## src/rtl/fxp_series_accumulator.sv

```systemverilog
// fxp_series_accumulator
//   Streams signed fixed-point terms into a running sum and hands out one
//   result per stream. Each term is added or subtracted, with optional
//   saturation (SATURATE=1) or modulo-2^N wrap (SATURATE=0), and a sticky
//   overflow flag.
//
// Ports
//   clk, rst       rising-edge clock, synchronous active-high reset
//   in_valid/in_ready/in_data/in_sub/in_last   term stream (one term/cycle)
//   out_valid/out_ready                        result handshake
//   out_data       accumulated sum (running acc outside HOLD)
//   out_overflow   some term in this stream overflowed
//   out_terms      terms accepted in this stream, saturating at 2^CNT_W-1
module fxp_series_accumulator #(
  parameter int N        = 16,
  parameter int FRAC     = 11,
  parameter int SATURATE = 1,
  parameter int CNT_W    = 8
) (
  input  logic             clk,
  input  logic             rst,
  input  logic             in_valid,
  output logic             in_ready,
  input  logic [N-1:0]     in_data,
  input  logic             in_sub,
  input  logic             in_last,
  output logic             out_valid,
  input  logic             out_ready,
  output logic [N-1:0]     out_data,
  output logic             out_overflow,
  output logic [CNT_W-1:0] out_terms
);

  // FRAC only documents the format; the arithmetic never looks at it.
  if (FRAC < 0 || FRAC >= N) begin : g_frac_chk
    $error("FRAC must lie in [0, N-1]");
  end

  typedef enum logic {ACCUM = 1'b0, HOLD = 1'b1} state_t;

  localparam logic [N-1:0] MAXV = {1'b0, {(N-1){1'b1}}};
  localparam logic [N-1:0] MINV = {1'b1, {(N-1){1'b0}}};

  state_t            state, state_nxt;
  logic [N-1:0]      acc, acc_nxt;
  logic              ovf, ovf_nxt;
  logic [CNT_W-1:0]  cnt, cnt_nxt;

  logic [N:0]        opa, opb, sum;
  logic              beat_ovf;
  logic [N-1:0]      beat_res;
  logic              acpt, take;

  // Handshake decode depends on state (and rst) only.
  assign in_ready  = !rst && (state == ACCUM);
  assign out_valid = (state == HOLD);

  assign acpt = in_valid && in_ready;
  assign take = out_valid && out_ready;

  // One guard bit is enough: the N+1-bit sum of two N-bit values never wraps.
  assign opa      = {acc[N-1], acc};
  assign opb      = {in_data[N-1], in_data};
  assign sum      = in_sub ? (opa - opb) : (opa + opb);
  assign beat_ovf = sum[N] ^ sum[N-1];

  always_comb begin
    beat_res = sum[N-1:0];
    if (SATURATE != 0 && beat_ovf)
      beat_res = sum[N] ? MINV : MAXV;  // guard bit holds the true sign
  end

  always_comb begin
    state_nxt = state;
    acc_nxt   = acc;
    ovf_nxt   = ovf;
    cnt_nxt   = cnt;
    case (state)
      ACCUM: begin
        if (acpt) begin
          acc_nxt = beat_res;
          ovf_nxt = ovf | beat_ovf;
          if (cnt != {CNT_W{1'b1}}) cnt_nxt = cnt + 1'b1;
          if (in_last) state_nxt = HOLD;
        end
      end
      HOLD: begin
        if (take) begin
          acc_nxt   = '0;
          ovf_nxt   = 1'b0;
          cnt_nxt   = '0;
          state_nxt = ACCUM;
        end
      end
      default: state_nxt = ACCUM;
    endcase
  end

  always_ff @(posedge clk) begin
    if (rst) begin
      state <= ACCUM;
      acc   <= '0;
      ovf   <= 1'b0;
      cnt   <= '0;
    end else begin
      state <= state_nxt;
      acc   <= acc_nxt;
      ovf   <= ovf_nxt;
      cnt   <= cnt_nxt;
    end
  end

  assign out_data     = acc;
  assign out_overflow = ovf;
  assign out_terms    = cnt;

endmodule

```

## config.mk

```make
export PLATFORM = ihp-sg13g2
export DESIGN_NAME = fxp_series_accumulator
export DESIGN_NICKNAME = d
export VERILOG_FILES = /design/src/rtl/fxp_series_accumulator.sv
export SDC_FILE = /design/constraint.sdc
export NUM_CORES = 1
export LEC_CHECK = 0
export BUFFER_PORTS_ARGS = -buffer_cell sg13g2_buf_4
export CORE_MARGIN = 30
export CORE_UTILIZATION = 40
export CTS_CLUSTER_DIAMETER = 40
export CTS_CLUSTER_SIZE = 8
export DETAILED_ROUTE_END_ITERATION = 8
export PLACE_DENSITY = 0.61
export SYNTH_ARGS = -nofsm -noshare
export SYNTH_HDL_FRONTEND = slang
export SYNTH_SLANG_ARGS = --single-unit
```

## constraint.sdc

```tcl
create_clock -name clk -period 2.4 [get_ports clk]
set_clock_uncertainty 0.15 [all_clocks]
set_input_delay 0.12 -clock clk [delete_from_list [all_inputs] [get_ports clk]]
set_output_delay 0.12 -clock clk [all_outputs]
set_load 0.02 [all_outputs]
```

==> impl_results.md, run 1 <==
* CP arrival at 2.26 ns
* Hold_sp: out_ready
* Routed wl Metal3 at 5800 um
* Area contributors post-synth: dfrbpq_1 23%, a21oi_1 7.1%, nor2_1 6.6%, o21ai_1 6.2%, a221oi_1 4.7%
* Placer Congestion at 0.512
* Tightest Pin Transition at 0.234 ns
* Synth Cell Area at 5520 sq um
* R2R cell count at 14
* Period Utilization, post-route at 0.972
* Nets at 614
* Multi-input gate area at 3710 sq um
* Filler Cells Inserted at 868
* Share of layout cells above drive strength 1 at 0.155
* Hold Violations, Final at 0
* Synth Flop Type: dfrbpq_1
* Routed wire length at 13400 um
* Fin crit period at 2.33 ns
* CTS tree: built
* Synth cell types at 35
* Hold path endpoint: out_data[15]$_SDFFE_PP0P_
* Clk buf depth at 2
* Post-Synthesis Cells at 450
* DPL Wire Length at 11100 um
* Slowest stage delay, CP at 0.22 ns
* Clock transition at path regs at 0.06 ns
* Reg-to-reg endpoint: out_data[14]$_SDFFE_PP0P_
* Fin. max-slew vios at 0
* Setup violators final at 0
* Tot GR Track Use at 0.0560
* Final core occ at 0.504
* Tapcells at 0
* FF-to-FF setup slack at 0.07 ns
* Synthesized area per cell at 12.3 sq um
* I/O pin cnt at 49
* Crit path launch type: flop
* DP Area at 6630 sq um
* Crit path top cell by count: a221oi_1
* Hold WC Path Type: in2reg
* Register area at 1280 sq um
* Wire length on Metal2 at 7350 um
* Max VDD drop at 3.19 mV
* Die H at 177 um
* First-pass GRT wire length at 21200 um
* Clk Latency, worst-skew pair at 0.20 ns
* DRC at 0
* Worst-path maximum fanout at 6
* Number of global-route vias before repair at 3455
* RSZ-0062 raised after global routing: true
* Pre-antenna DRT Iters at 4
* FF-to-FF Start: out_data[1]$_SDFFE_PP0P_
* DIE AREA at 31500 sq um
* CP cell instances: o21ai_1 -> a22oi_1 -> nand4_1 -> a21oi_1 -> a221oi_1 -> buf_4 -> a221oi_1 -> nand4_1 -> buf_2 -> a21o_1 -> and3_1 -> a221oi_1 -> mux2_1 -> a21oi_1
* Yosys top cell area share at 0.231
* Slowest cell on crit path: dfrbpq_2
* Area growth, synth to finish at 25.3%
* P_leak at 452 nW
* Via-to-Cell Ratio at 6.14
* Vias after detailed routing at 3634
* Worst setup EP type: flop
* Final antenna diode count at 0
* Drt wl/cell at 22.7 um
* Die Wd at 177 um
* Number of I/O port buffers at 48
* Overflow after GRT at 0
* Sink Count at 26
* Status: finished clean
* H-tree Lvls at 2
* Starting Density at 0.402
* Sequential share of the synthesized area at 0.231
* Max transition margin at 0.907
* Max Clk Rate at 429 MHz
* Power per Cell Area at 258 nW/um^2
* Largest net degree at the start of global routing at 9
* Site Rows at 31
* Antenna viol nets, final at 0
* CTS Buf Count at 5
* Max-fanout violation count at 0
* Floorplan core area at 13700 sq um
* DRT iter0 DRCs at 161
* Clk root buf: buf_4
* Max-cap violations at 0
* Post-synthesis cell type with the largest combined area: dfrbpq_1
* Final instance area at 6920 sq um
* Initial antenna violation count at 0
* Yosys warnings at 1
* Critical path class: reg2reg
* WL Metal4 at 254 um
* WP data required at 2.33 ns
* Hold path depth at 4
* Flops & latches, synth at 26
-- placed cells by master, fill, tap and decap left out, types with 18 or more instances in the layout --
cell and n:
a21oi_1 41, o21ai_1 38, inv_1 19, nand2_1 27
nor2_1 50, xnor2_1 18, a221oi_1 18, buf_4 57
buf_1 80, nor3_1 23, tiehi 26, dfrbpq_1 24
-- final cells by class --
class	count	share of cell area
Sequential cell	26	0.185
Inverter	18	0.0144
Clock inverter	2	0.00157
Clock buffer	5	0.0105
Tie cell	26	0.0273
Multi-Input combinational cell	362	0.536
Timing Repair Buffer	153	0.226
-- metrics by stage --
stage	worst slack (ns)	hold slack, ns	instances	setup TNS, ns	total power [mW]
after detailed placement	-0.0981	0.136	569	-0.299	1.58
after CTS	0.00583	0.0630	581	0	1.77
after global placement	-0.0585	0.133	569	-0.0764	1.56
final	0.0683	0.0659	592	0	1.79
after global routing	-0.0582	0.0688	592	-0.459	1.90
after floorplan	0.00162	0.0866	475	0	1.30
-- Yosys cell counts, drive strengths merged, types with 6 or more instances --
master,instances
or4,6
nand3,15
and3,8
a22oi,15
mux2,6
inv,18
a21o,9
dfrbpq,26
nand2,29
nor2b,17
xnor2,18
xor2,6
nor2,50
nand2b,7
buf,43
nand3b,7
a221oi,18
o21ai,38
nor3,26
nor4,12
nand4,9
a21oi,45
and2,13
-- cell families (layout without fill, tap and decap cells) --
kind of cell	count (synthesis)	count (layout)	share of synthesized area
buffers and inverters	61	178	0.102
xor gates and xnor gates	24	24	0.0631
and+or+nand+nor	207	207	0.347
AOI/OAI and AO/OA	125	125	0.236
DFF	26	26	0.231
other	1	26	0.00131
muxes	6	6	0.0197
-- flip-flops by register name (all words and copies together), names as in the netlist --
signal,flops
out_overflow,1
out_terms,8
out_valid,1
out_data,16
-- worst max-delay path by stage --
stage	startpoint	cells past startpoint	end	slack, ns
finish	out_data[1]$_SDFFE_PP0P_	14	out_data[14]$_SDFFE_PP0P_	0.07
global placement	in_data[2]	14	out_data[14]$_SDFFE_PP0P_	-0.06
detailed placement	in_data[2]	15	out_data[11]$_SDFFE_PP0P_	-0.1
global route	out_data[1]$_SDFFE_PP0P_	14	out_data[11]$_SDFFE_PP0P_	-0.06
CTS	out_data[1]$_SDFFE_PP0P_	14	out_data[11]$_SDFFE_PP0P_	0.006
floorplan	in_data[2]	17	out_data[11]$_SDFFE_PP0P_	0.002
-- worst max-delay path, delay by kind of cell (launching register included) --
kind,cells,cell delay [ns]
and+or+nand+nor,3,0.38
DFF,1,0.22
muxes,1,0.20
AOI/OAI and AO/OA,8,1.00
buffers and inverters,2,0.24
-- layer usage --
layer,GRT usage,part of all wire
Metal5,0,0
Metal4,0,0.019
Metal3,0.0859,0.43
Metal2,0.145,0.55
-- timing repair --
item,4_1_cts,5_1_grt
pin swaps,7,15
setup buffers,2,12
gates cloned,0,0
endpoints found under the hold margin,3,0
endpoints found under the setup margin,2,17
hold buffers,3,0
gates resized for setup,3,15
-- where the power goes --
part / internal [mW] / switching [mW]
Sequential: 0.688 / 0.0672
Clock: 0.0797 / 0.0966
Combinational: 0.381 / 0.475
Power figures use the tool's default switching activity.
==> inputs of run 2 (changes only) <==
--- a/config.mk
+++ b/config.mk
@@ -11,7 +11,8 @@
 export CTS_CLUSTER_DIAMETER = 40
 export CTS_CLUSTER_SIZE = 8
 export DETAILED_ROUTE_END_ITERATION = 8
-export PLACE_DENSITY = 0.61
+export PLACE_DENSITY = 0.58
+export REMOVE_ABC_BUFFERS = 1
 export SYNTH_ARGS = -nofsm -noshare
 export SYNTH_HDL_FRONTEND = slang
 export SYNTH_SLANG_ARGS = --single-unit
==> constraint.sdc (replaced) <==
create_clock -name clk -period 2.5 [get_ports clk]
set_clock_uncertainty 0.15 [all_clocks]
set_input_delay 0.125 -clock clk [delete_from_list [all_inputs] [get_ports clk]]
set_output_delay 0.125 -clock clk [all_outputs]
set_load 0.02 [all_outputs]
==> run 2 against run 1 <==
Against the previous run: critical path depth unchanged; power down 5.8%; setup slack better by 0.075 ns; clock power about the same; die area unchanged; count of clock-buffer cells in the layout unchanged; hold slack worse by 0.046 ns; sequential share of layout area up 0.76 points; non-clock buffer count down 31; utilization down 2.0 points; critical endpoint unchanged.
==> impl_results.md, run 2 (synthesis gave the netlist of run 1 again) <==
* Status: finished clean
* Tightest Pin Transition at 0.472 ns
* Floorplan core area at 13700 sq um
* WHS at 0.0204 ns
* Drt wl/cell at 23.2 um
* DRC at 0
* Nets at 583
* Max-cap violations at 0
* Hold Violations, Final at 0
* Max Clk Rate at 424 MHz
* Die Wd at 177 um
* Pre-antenna DRT Iters at 4
* Period Utilization, post-route at 0.943
* Filler Cells Inserted at 873
* Fin crit period at 2.36 ns
* Number of I/O port buffers at 48
* Tot GR Track Use at 0.0559
* Clock transition at path regs at 0.06 ns
* I/O pin cnt at 49
* Power per Cell Area at 253 nW/um^2
* Critical path class: reg2reg
* Placer Congestion at 0.500
* CTS Buf Count at 5
* DRT iter0 DRCs at 175
* Overflow after GRT at 0
* Crit path launch type: flop
* CP cell instances: o21ai_1 -> a22oi_1 -> nand4_1 -> a21oi_2 -> a221oi_1 -> a221oi_1 -> buf_1 -> nand4_1 -> buf_4 -> a21o_1 -> and3_1 -> a221oi_1 -> mux2_1 -> a21oi_1
* Clk buf depth at 2
* RSZ-0062 raised after global routing: true
* Max-fanout violation count at 0
* CTS tree: built
* Worst-path maximum fanout at 7
* Clk pwr share at 0.105
* WP data required at 2.42 ns
* Crit path top cell by count: a221oi_1
* # placed instances at 539
* Sink Count at 26
* Final core occ at 0.484
* Most frequent cells in the layout: 64 x buf_1, 56 x buf_4, 50 x nor2_1, 42 x a21oi_1, 38 x o21ai_1
* Final antenna diode count at 0
* Wire length on Metal2 at 6980 um
* Initial antenna violation count at 0
* Site Rows at 31
* Antenna viol nets, final at 0
* Fin. max-slew vios at 0
* Starting Density at 0.402
* Largest net degree at the start of global routing at 9
* Die H at 177 um
* P_leak at 466 nW
* DPL Wire Length at 10700 um
* Hold WC Path Type: in2reg
* Setup Slack @ Placement at -0.0437 ns
* Max VDD drop at 4.18 mV
* Worst setup EP type: flop
* Setup TNS at 0 ns
* Switching pwr at 0.603 mW
* Number of global-route vias before repair at 3365
* Clk root buf: buf_4
* Slowest cell on crit path: a221oi_1
* Logic gate share of total power at 0.463
* Area growth, synth to finish at 20.4%
* Max transition margin at 0.812
* Clk Latency, worst-skew pair at 0.20 ns
* Top Layer Used: Metal4
* Routed wl Metal3 at 5800 um
* Routed wire length at 13000 um
* Reg power frac at 0.431
* Via-to-Cell Ratio at 6.12
* Largest register FFs at 16
* First-pass GRT wire length at 20900 um
* CP arrival at 2.28 ns
* DIE AREA at 31500 sq um
* Fin worst setup slack at 0.143 ns
* H-tree Lvls at 2
* Slowest stage delay, CP at 0.26 ns
* Vias after detailed routing at 3432
* Leading cell type in the layout, fill and taps excluded: buf_1
* Share of layout cells above drive strength 1 at 0.135
* Setup violators final at 0
* Tapcells at 0
* Pint at 1.08 mW
* Finished Layout Cells at 561
* Sw frac at 0.358
* WL Metal4 at 250 um
run 2: changes by cell type in the layout (fill, tap and decap cells not counted), sizes merged:
cell	previous run	this run
dlygate4sd3	3	2
buf	155	125
run 2: final timing paths:
kind | from | to | slack (ns) | depth (start not counted)
worst max-delay path | out_data[1]$_SDFFE_PP0P_ | out_data[14]$_SDFFE_PP0P_ | 0.14 | 14
worst min-delay path | in_valid | out_data[0]$_SDFFE_PP0P_ | 0.02 | 3
worst max register to register | out_data[1]$_SDFFE_PP0P_ | out_data[14]$_SDFFE_PP0P_ | 0.14 | 14
worst min register to register | out_overflow$_SDFFE_PP0P_ | out_overflow$_SDFFE_PP0P_ | 0.17 | 2
run 2: power by group through the flow:
stage | clock network, mW | registers, mW | logic, mW
detailed placement | 0 | 0.735 | 0.746
global placement | 0 | 0.734 | 0.740
global route | 0.197 | 0.735 | 0.864
finish | 0.178 | 0.726 | 0.780
floorplan | 0 | 0.766 | 0.422
CTS | 0.183 | 0.726 | 0.753
run 2: worst max-delay path: cells and delay by family (launching register included):
family / cells / cell delay (ns)
AOI/OAI and AO/OA: 8 / 1.07
buffers and inverters: 2 / 0.24
DFF: 1 / 0.22
muxes: 1 / 0.20
and+or+nand+nor: 3 / 0.36
run 2: layout make-up:
| cell class | count | area [sq um] | share of cell area |
|---|---|---|---|
| Sequential cell | 26 | 1280 | 0.192 |
| Clock buffer | 5 | 72.6 | 0.0109 |
| Tie cell | 26 | 189 | 0.0284 |
| Multi-Input combinational cell | 362 | 3720 | 0.559 |
| Inverter | 18 | 99.8 | 0.0150 |
| Clock inverter | 2 | 10.9 | 0.00164 |
| Timing Repair Buffer | 122 | 1280 | 0.193 |
run 2: per-stage QoR:
stage          total power [mW]  area (sq um)
6_report                   1.68          6650
5_1_grt                    1.80          6650
4_1_cts                    1.66          6500
3_5_place_dp               1.48          6380
3_3_place_gp               1.47          6380
2_1_floorplan              1.19          5240
run 2: layer usage:
| layer | track usage | up-vias |
|---|---|---|
| Metal1 | - | 1823 |
| Metal2 | 0.140 | 1548 |
| Metal3 | 0.0895 | 61 |
| Metal4 | 0 | 0 |
| Metal5 | 0 | - |
run 2: what timing repair did:
action / CTS / global route
setup buffers: 0 / 13
endpoints found under the hold margin: 1 / 0
hold buffers: 2 / 0
gates resized for setup: 1 / 9
setup endpoints to repair: 2 / 17
pin swaps: 1 / 12
==> inputs of run 3 (changes only) <==
--- a/config.mk
+++ b/config.mk
@@ -5,13 +5,14 @@
 export SDC_FILE = /design/constraint.sdc
 export NUM_CORES = 1
 export LEC_CHECK = 0
+export ABC_AREA = 1
 export BUFFER_PORTS_ARGS = -buffer_cell sg13g2_buf_4
 export CORE_MARGIN = 30
 export CORE_UTILIZATION = 40
 export CTS_CLUSTER_DIAMETER = 40
 export CTS_CLUSTER_SIZE = 8
 export DETAILED_ROUTE_END_ITERATION = 8
-export PLACE_DENSITY = 0.58
+export PLACE_DENSITY = 0.6
 export REMOVE_ABC_BUFFERS = 1
 export SYNTH_ARGS = -nofsm -noshare
 export SYNTH_HDL_FRONTEND = slang
==> constraint.sdc (replaced) <==
create_clock -name clk -period 2.5 [get_ports clk]
set_clock_uncertainty 0.15 [all_clocks]
set_input_delay 0.375 -clock clk [delete_from_list [all_inputs] [get_ports clk]]
set_output_delay 0.375 -clock clk [all_outputs]
set_load 0.02 [all_outputs]
==> run 3 against run 2 <==
Against the previous run: global-route usage decreased by 0.36 points; via count decreased by 25%; maximum frequency decreased by 13%; largest power group is now registers; count of clock-buffer cells in the layout unchanged; the flow now finishes with violations (setup timing).
==> impl_results.md, run 3 <==
* Status: finished, violations left
* Failing checks: setup timing
* Area growth, synth to finish at 44.8%
* R2R cell count at 27
* Clk Latency, worst-skew pair at 0.19 ns
* Fin. max-slew vios at 0
* Flops & latches, synth at 26
* Max transition margin at 0.871
* Slowest cell on crit path: nand3_1
* Overflow after GRT at 0
* Sink Count at 26
* Period Utilization, post-route at 1.09
* Final core occ at 0.586
* Synthesized area per cell at 11.9 sq um
* Count leader, synth: nand2_1
* Fin crit period at 2.72 ns
* Max VDD drop at 2.84 mV
* Slowest stage delay, CP at 0.15 ns
* Floorplan core area at 10400 sq um
* Power per Cell Area at 221 nW/um^2
* Pre-antenna DRT Iters at 4
* Die H at 162 um
* Worst-path maximum fanout at 7
* Tot GR Track Use at 0.0523
* Post-Synthesis Cells at 354
* Routed wire length at 9970 um
* Fin worst setup slack at -0.219 ns
* Setup TNS at -3.34 ns
* Max Clk Rate at 368 MHz
* First-pass GRT wire length at 16000 um
* Placer Congestion at 0.526
* Number of global-route vias before repair at 2580
* Synth Flop Type: dfrbpq_1
* Crit path launch type: input port
* Antenna viol nets, final at 0
* Setup violators final at 17
* Largest register FFs at 16
* DRC at 0
* H-tree Lvls at 2
* WHS at 0.158 ns
* Yosys warnings at 1
* Sequential share of the synthesized area at 0.303
* I/O pin cnt at 49
* FF-to-FF setup slack at 0.05 ns
* Largest net degree at the start of global routing at 9
* Synth cell types at 26
* Drt wl/cell at 18.8 um
* Tightest Pin Transition at 0.323 ns
* RSZ-0062 raised after global routing: true
* Tapcells at 0
* Site Rows at 27
* Delay-heaviest family, CP: simple AND/OR/NAND/NOR gates
* Hold WC Path Type: reg2reg
* Most frequent cells in the layout: 95 x buf_1, 63 x nand2_1, 52 x buf_4, 46 x inv_1, 31 x nor2_1
* Vias after detailed routing at 2575
* P_leak at 301 nW
* CTS tree: built
* Initial antenna violation count at 0
* Hold_buf cts at 0
* CP bufs+invs at 5
* Max-cap violations at 0
* Yosys top cell area share at 0.303
* DRT iter0 DRCs at 125
* Hold path depth at 2
* Filler Cells Inserted at 614
* CP arrival at 2.65 ns
* WP data required at 2.43 ns
* CTS Buf Count at 5
* Nets at 552
* Die Wd at 162 um
* Via-to-Cell Ratio at 4.86
* DPL Wire Length at 8010 um
* Clk root buf: buf_4
* Top post-synthesis cells by count: 67 x nand2_1, 45 x inv_1, 32 x nor2_1
* Post-synthesis cell type with the largest combined area: dfrbpq_1
* Critical Path Stages at 32
* Synth Cell Area at 4200 sq um
* Final antenna diode count at 0
* Max-fanout violation count at 0
* Area contributors post-synth: dfrbpq_1 30%, nand2_1 12%, xnor2_1 8.3%, a21oi_1 6.3%, nor2_2 6.0%
* Critical path class: in2reg
* Hold Violations, Final at 0
* Share of layout cells above drive strength 1 at 0.240
* Leading cell type in the layout, fill and taps excluded: buf_1
* Worst setup EP type: flop
* Starting Density at 0.404
* Number of I/O port buffers at 48
* Clk buf depth at 2
* DIE AREA at 26400 sq um
* Clock transition at path regs at 0.05 ns
==> run 3: cell types whose count changed after synthesis, moves of 12 or more <==
cell / before / now
a22oi_1: 15 / 2
and2_1: 13 / 1
nand2_2: 0 / 15
nor2_2: 0 / 23
buf_1: 24 / 7
inv_1: 17 / 45
a221oi_1: 18 / 0
nand2_1: 29 / 67
nor2_1: 50 / 32
a21oi_1: 43 / 29
o21ai_1: 38 / 6
==> run 3: metal layers <==
metal / wire length [um] / track usage / part of all wire
Metal2: 5740 / 0.137 / 0.58
Metal4: 109 / 0 / 0.011
Metal3: 4120 / 0.0785 / 0.41
Metal5: 0 / 0 / 0
==> run 3: cell families (layout without fill, tap and decap cells) <==
kind of cell,count (synthesis),after routing,share of synthesized area
buffers and inverters,56,207,0.0868
other,1,26,0.00173
AO/OA/AOI/OAI,39,39,0.0868
AND/OR/NAND/NOR,204,204,0.425
flip-flops,26,26,0.303
XOR/XNOR,28,28,0.0968
==> run 3: power by group <==
part	total (mW)	internal (mW)	switching (mW)
clock	0.173	0.0766	0.0959
sequential	0.636	0.612	0.0248
combinational	0.536	0.268	0.268
==> run 3: final timing paths <==
check | start | end
min reg2reg | out_terms[3]$_SDFFE_PP0P_ | out_terms[3]$_SDFFE_PP0P_
min | out_terms[3]$_SDFFE_PP0P_ | out_terms[3]$_SDFFE_PP0P_
max reg2reg | out_data[1]$_SDFFE_PP0P_ | out_data[4]$_SDFFE_PP0P_
max | in_data[1] | out_data[4]$_SDFFE_PP0P_
==> run 3: what timing repair did <==
item	CTS	global route
endpoints found under the hold margin	0	0
pin swaps	6	14
gates resized for setup	16	13
setup buffers	28	6
endpoints found under the setup margin	17	17
==> run 3: final cells by class <==
cell class                      instances  area [sq um]  area share
Clock buffer                            5          72.6      0.0119
Tie cell                               26           189      0.0310
Inverter                               46           254      0.0418
Timing Repair Buffer                  154          1630       0.267
Multi-Input combinational cell        271          2660       0.437
Clock inverter                          2          10.9     0.00179
Sequential cell                        26          1270       0.209
==> run 3: metrics by stage <==
| stage | cell area (sq um) | cells | total power, mW | setup WS (ns) |
|---|---|---|---|---|
| 2_1_floorplan | 4270 | 369 | 0.912 | -0.490 |
| 5_1_grt | 6080 | 530 | 1.43 | -0.471 |
| 3_3_place_gp | 5540 | 490 | 1.10 | -0.393 |
| 4_1_cts | 5950 | 525 | 1.33 | -0.215 |
| 6_report | 6080 | 530 | 1.35 | -0.219 |
| 3_5_place_dp | 5540 | 490 | 1.10 | -0.477 |
==> run 3: tightest hold or removal path: stages (launching register included) <==
cell	delay, ns
dfrbpq_1	0.19
a21oi_1	0.05
nor2_1	0.04
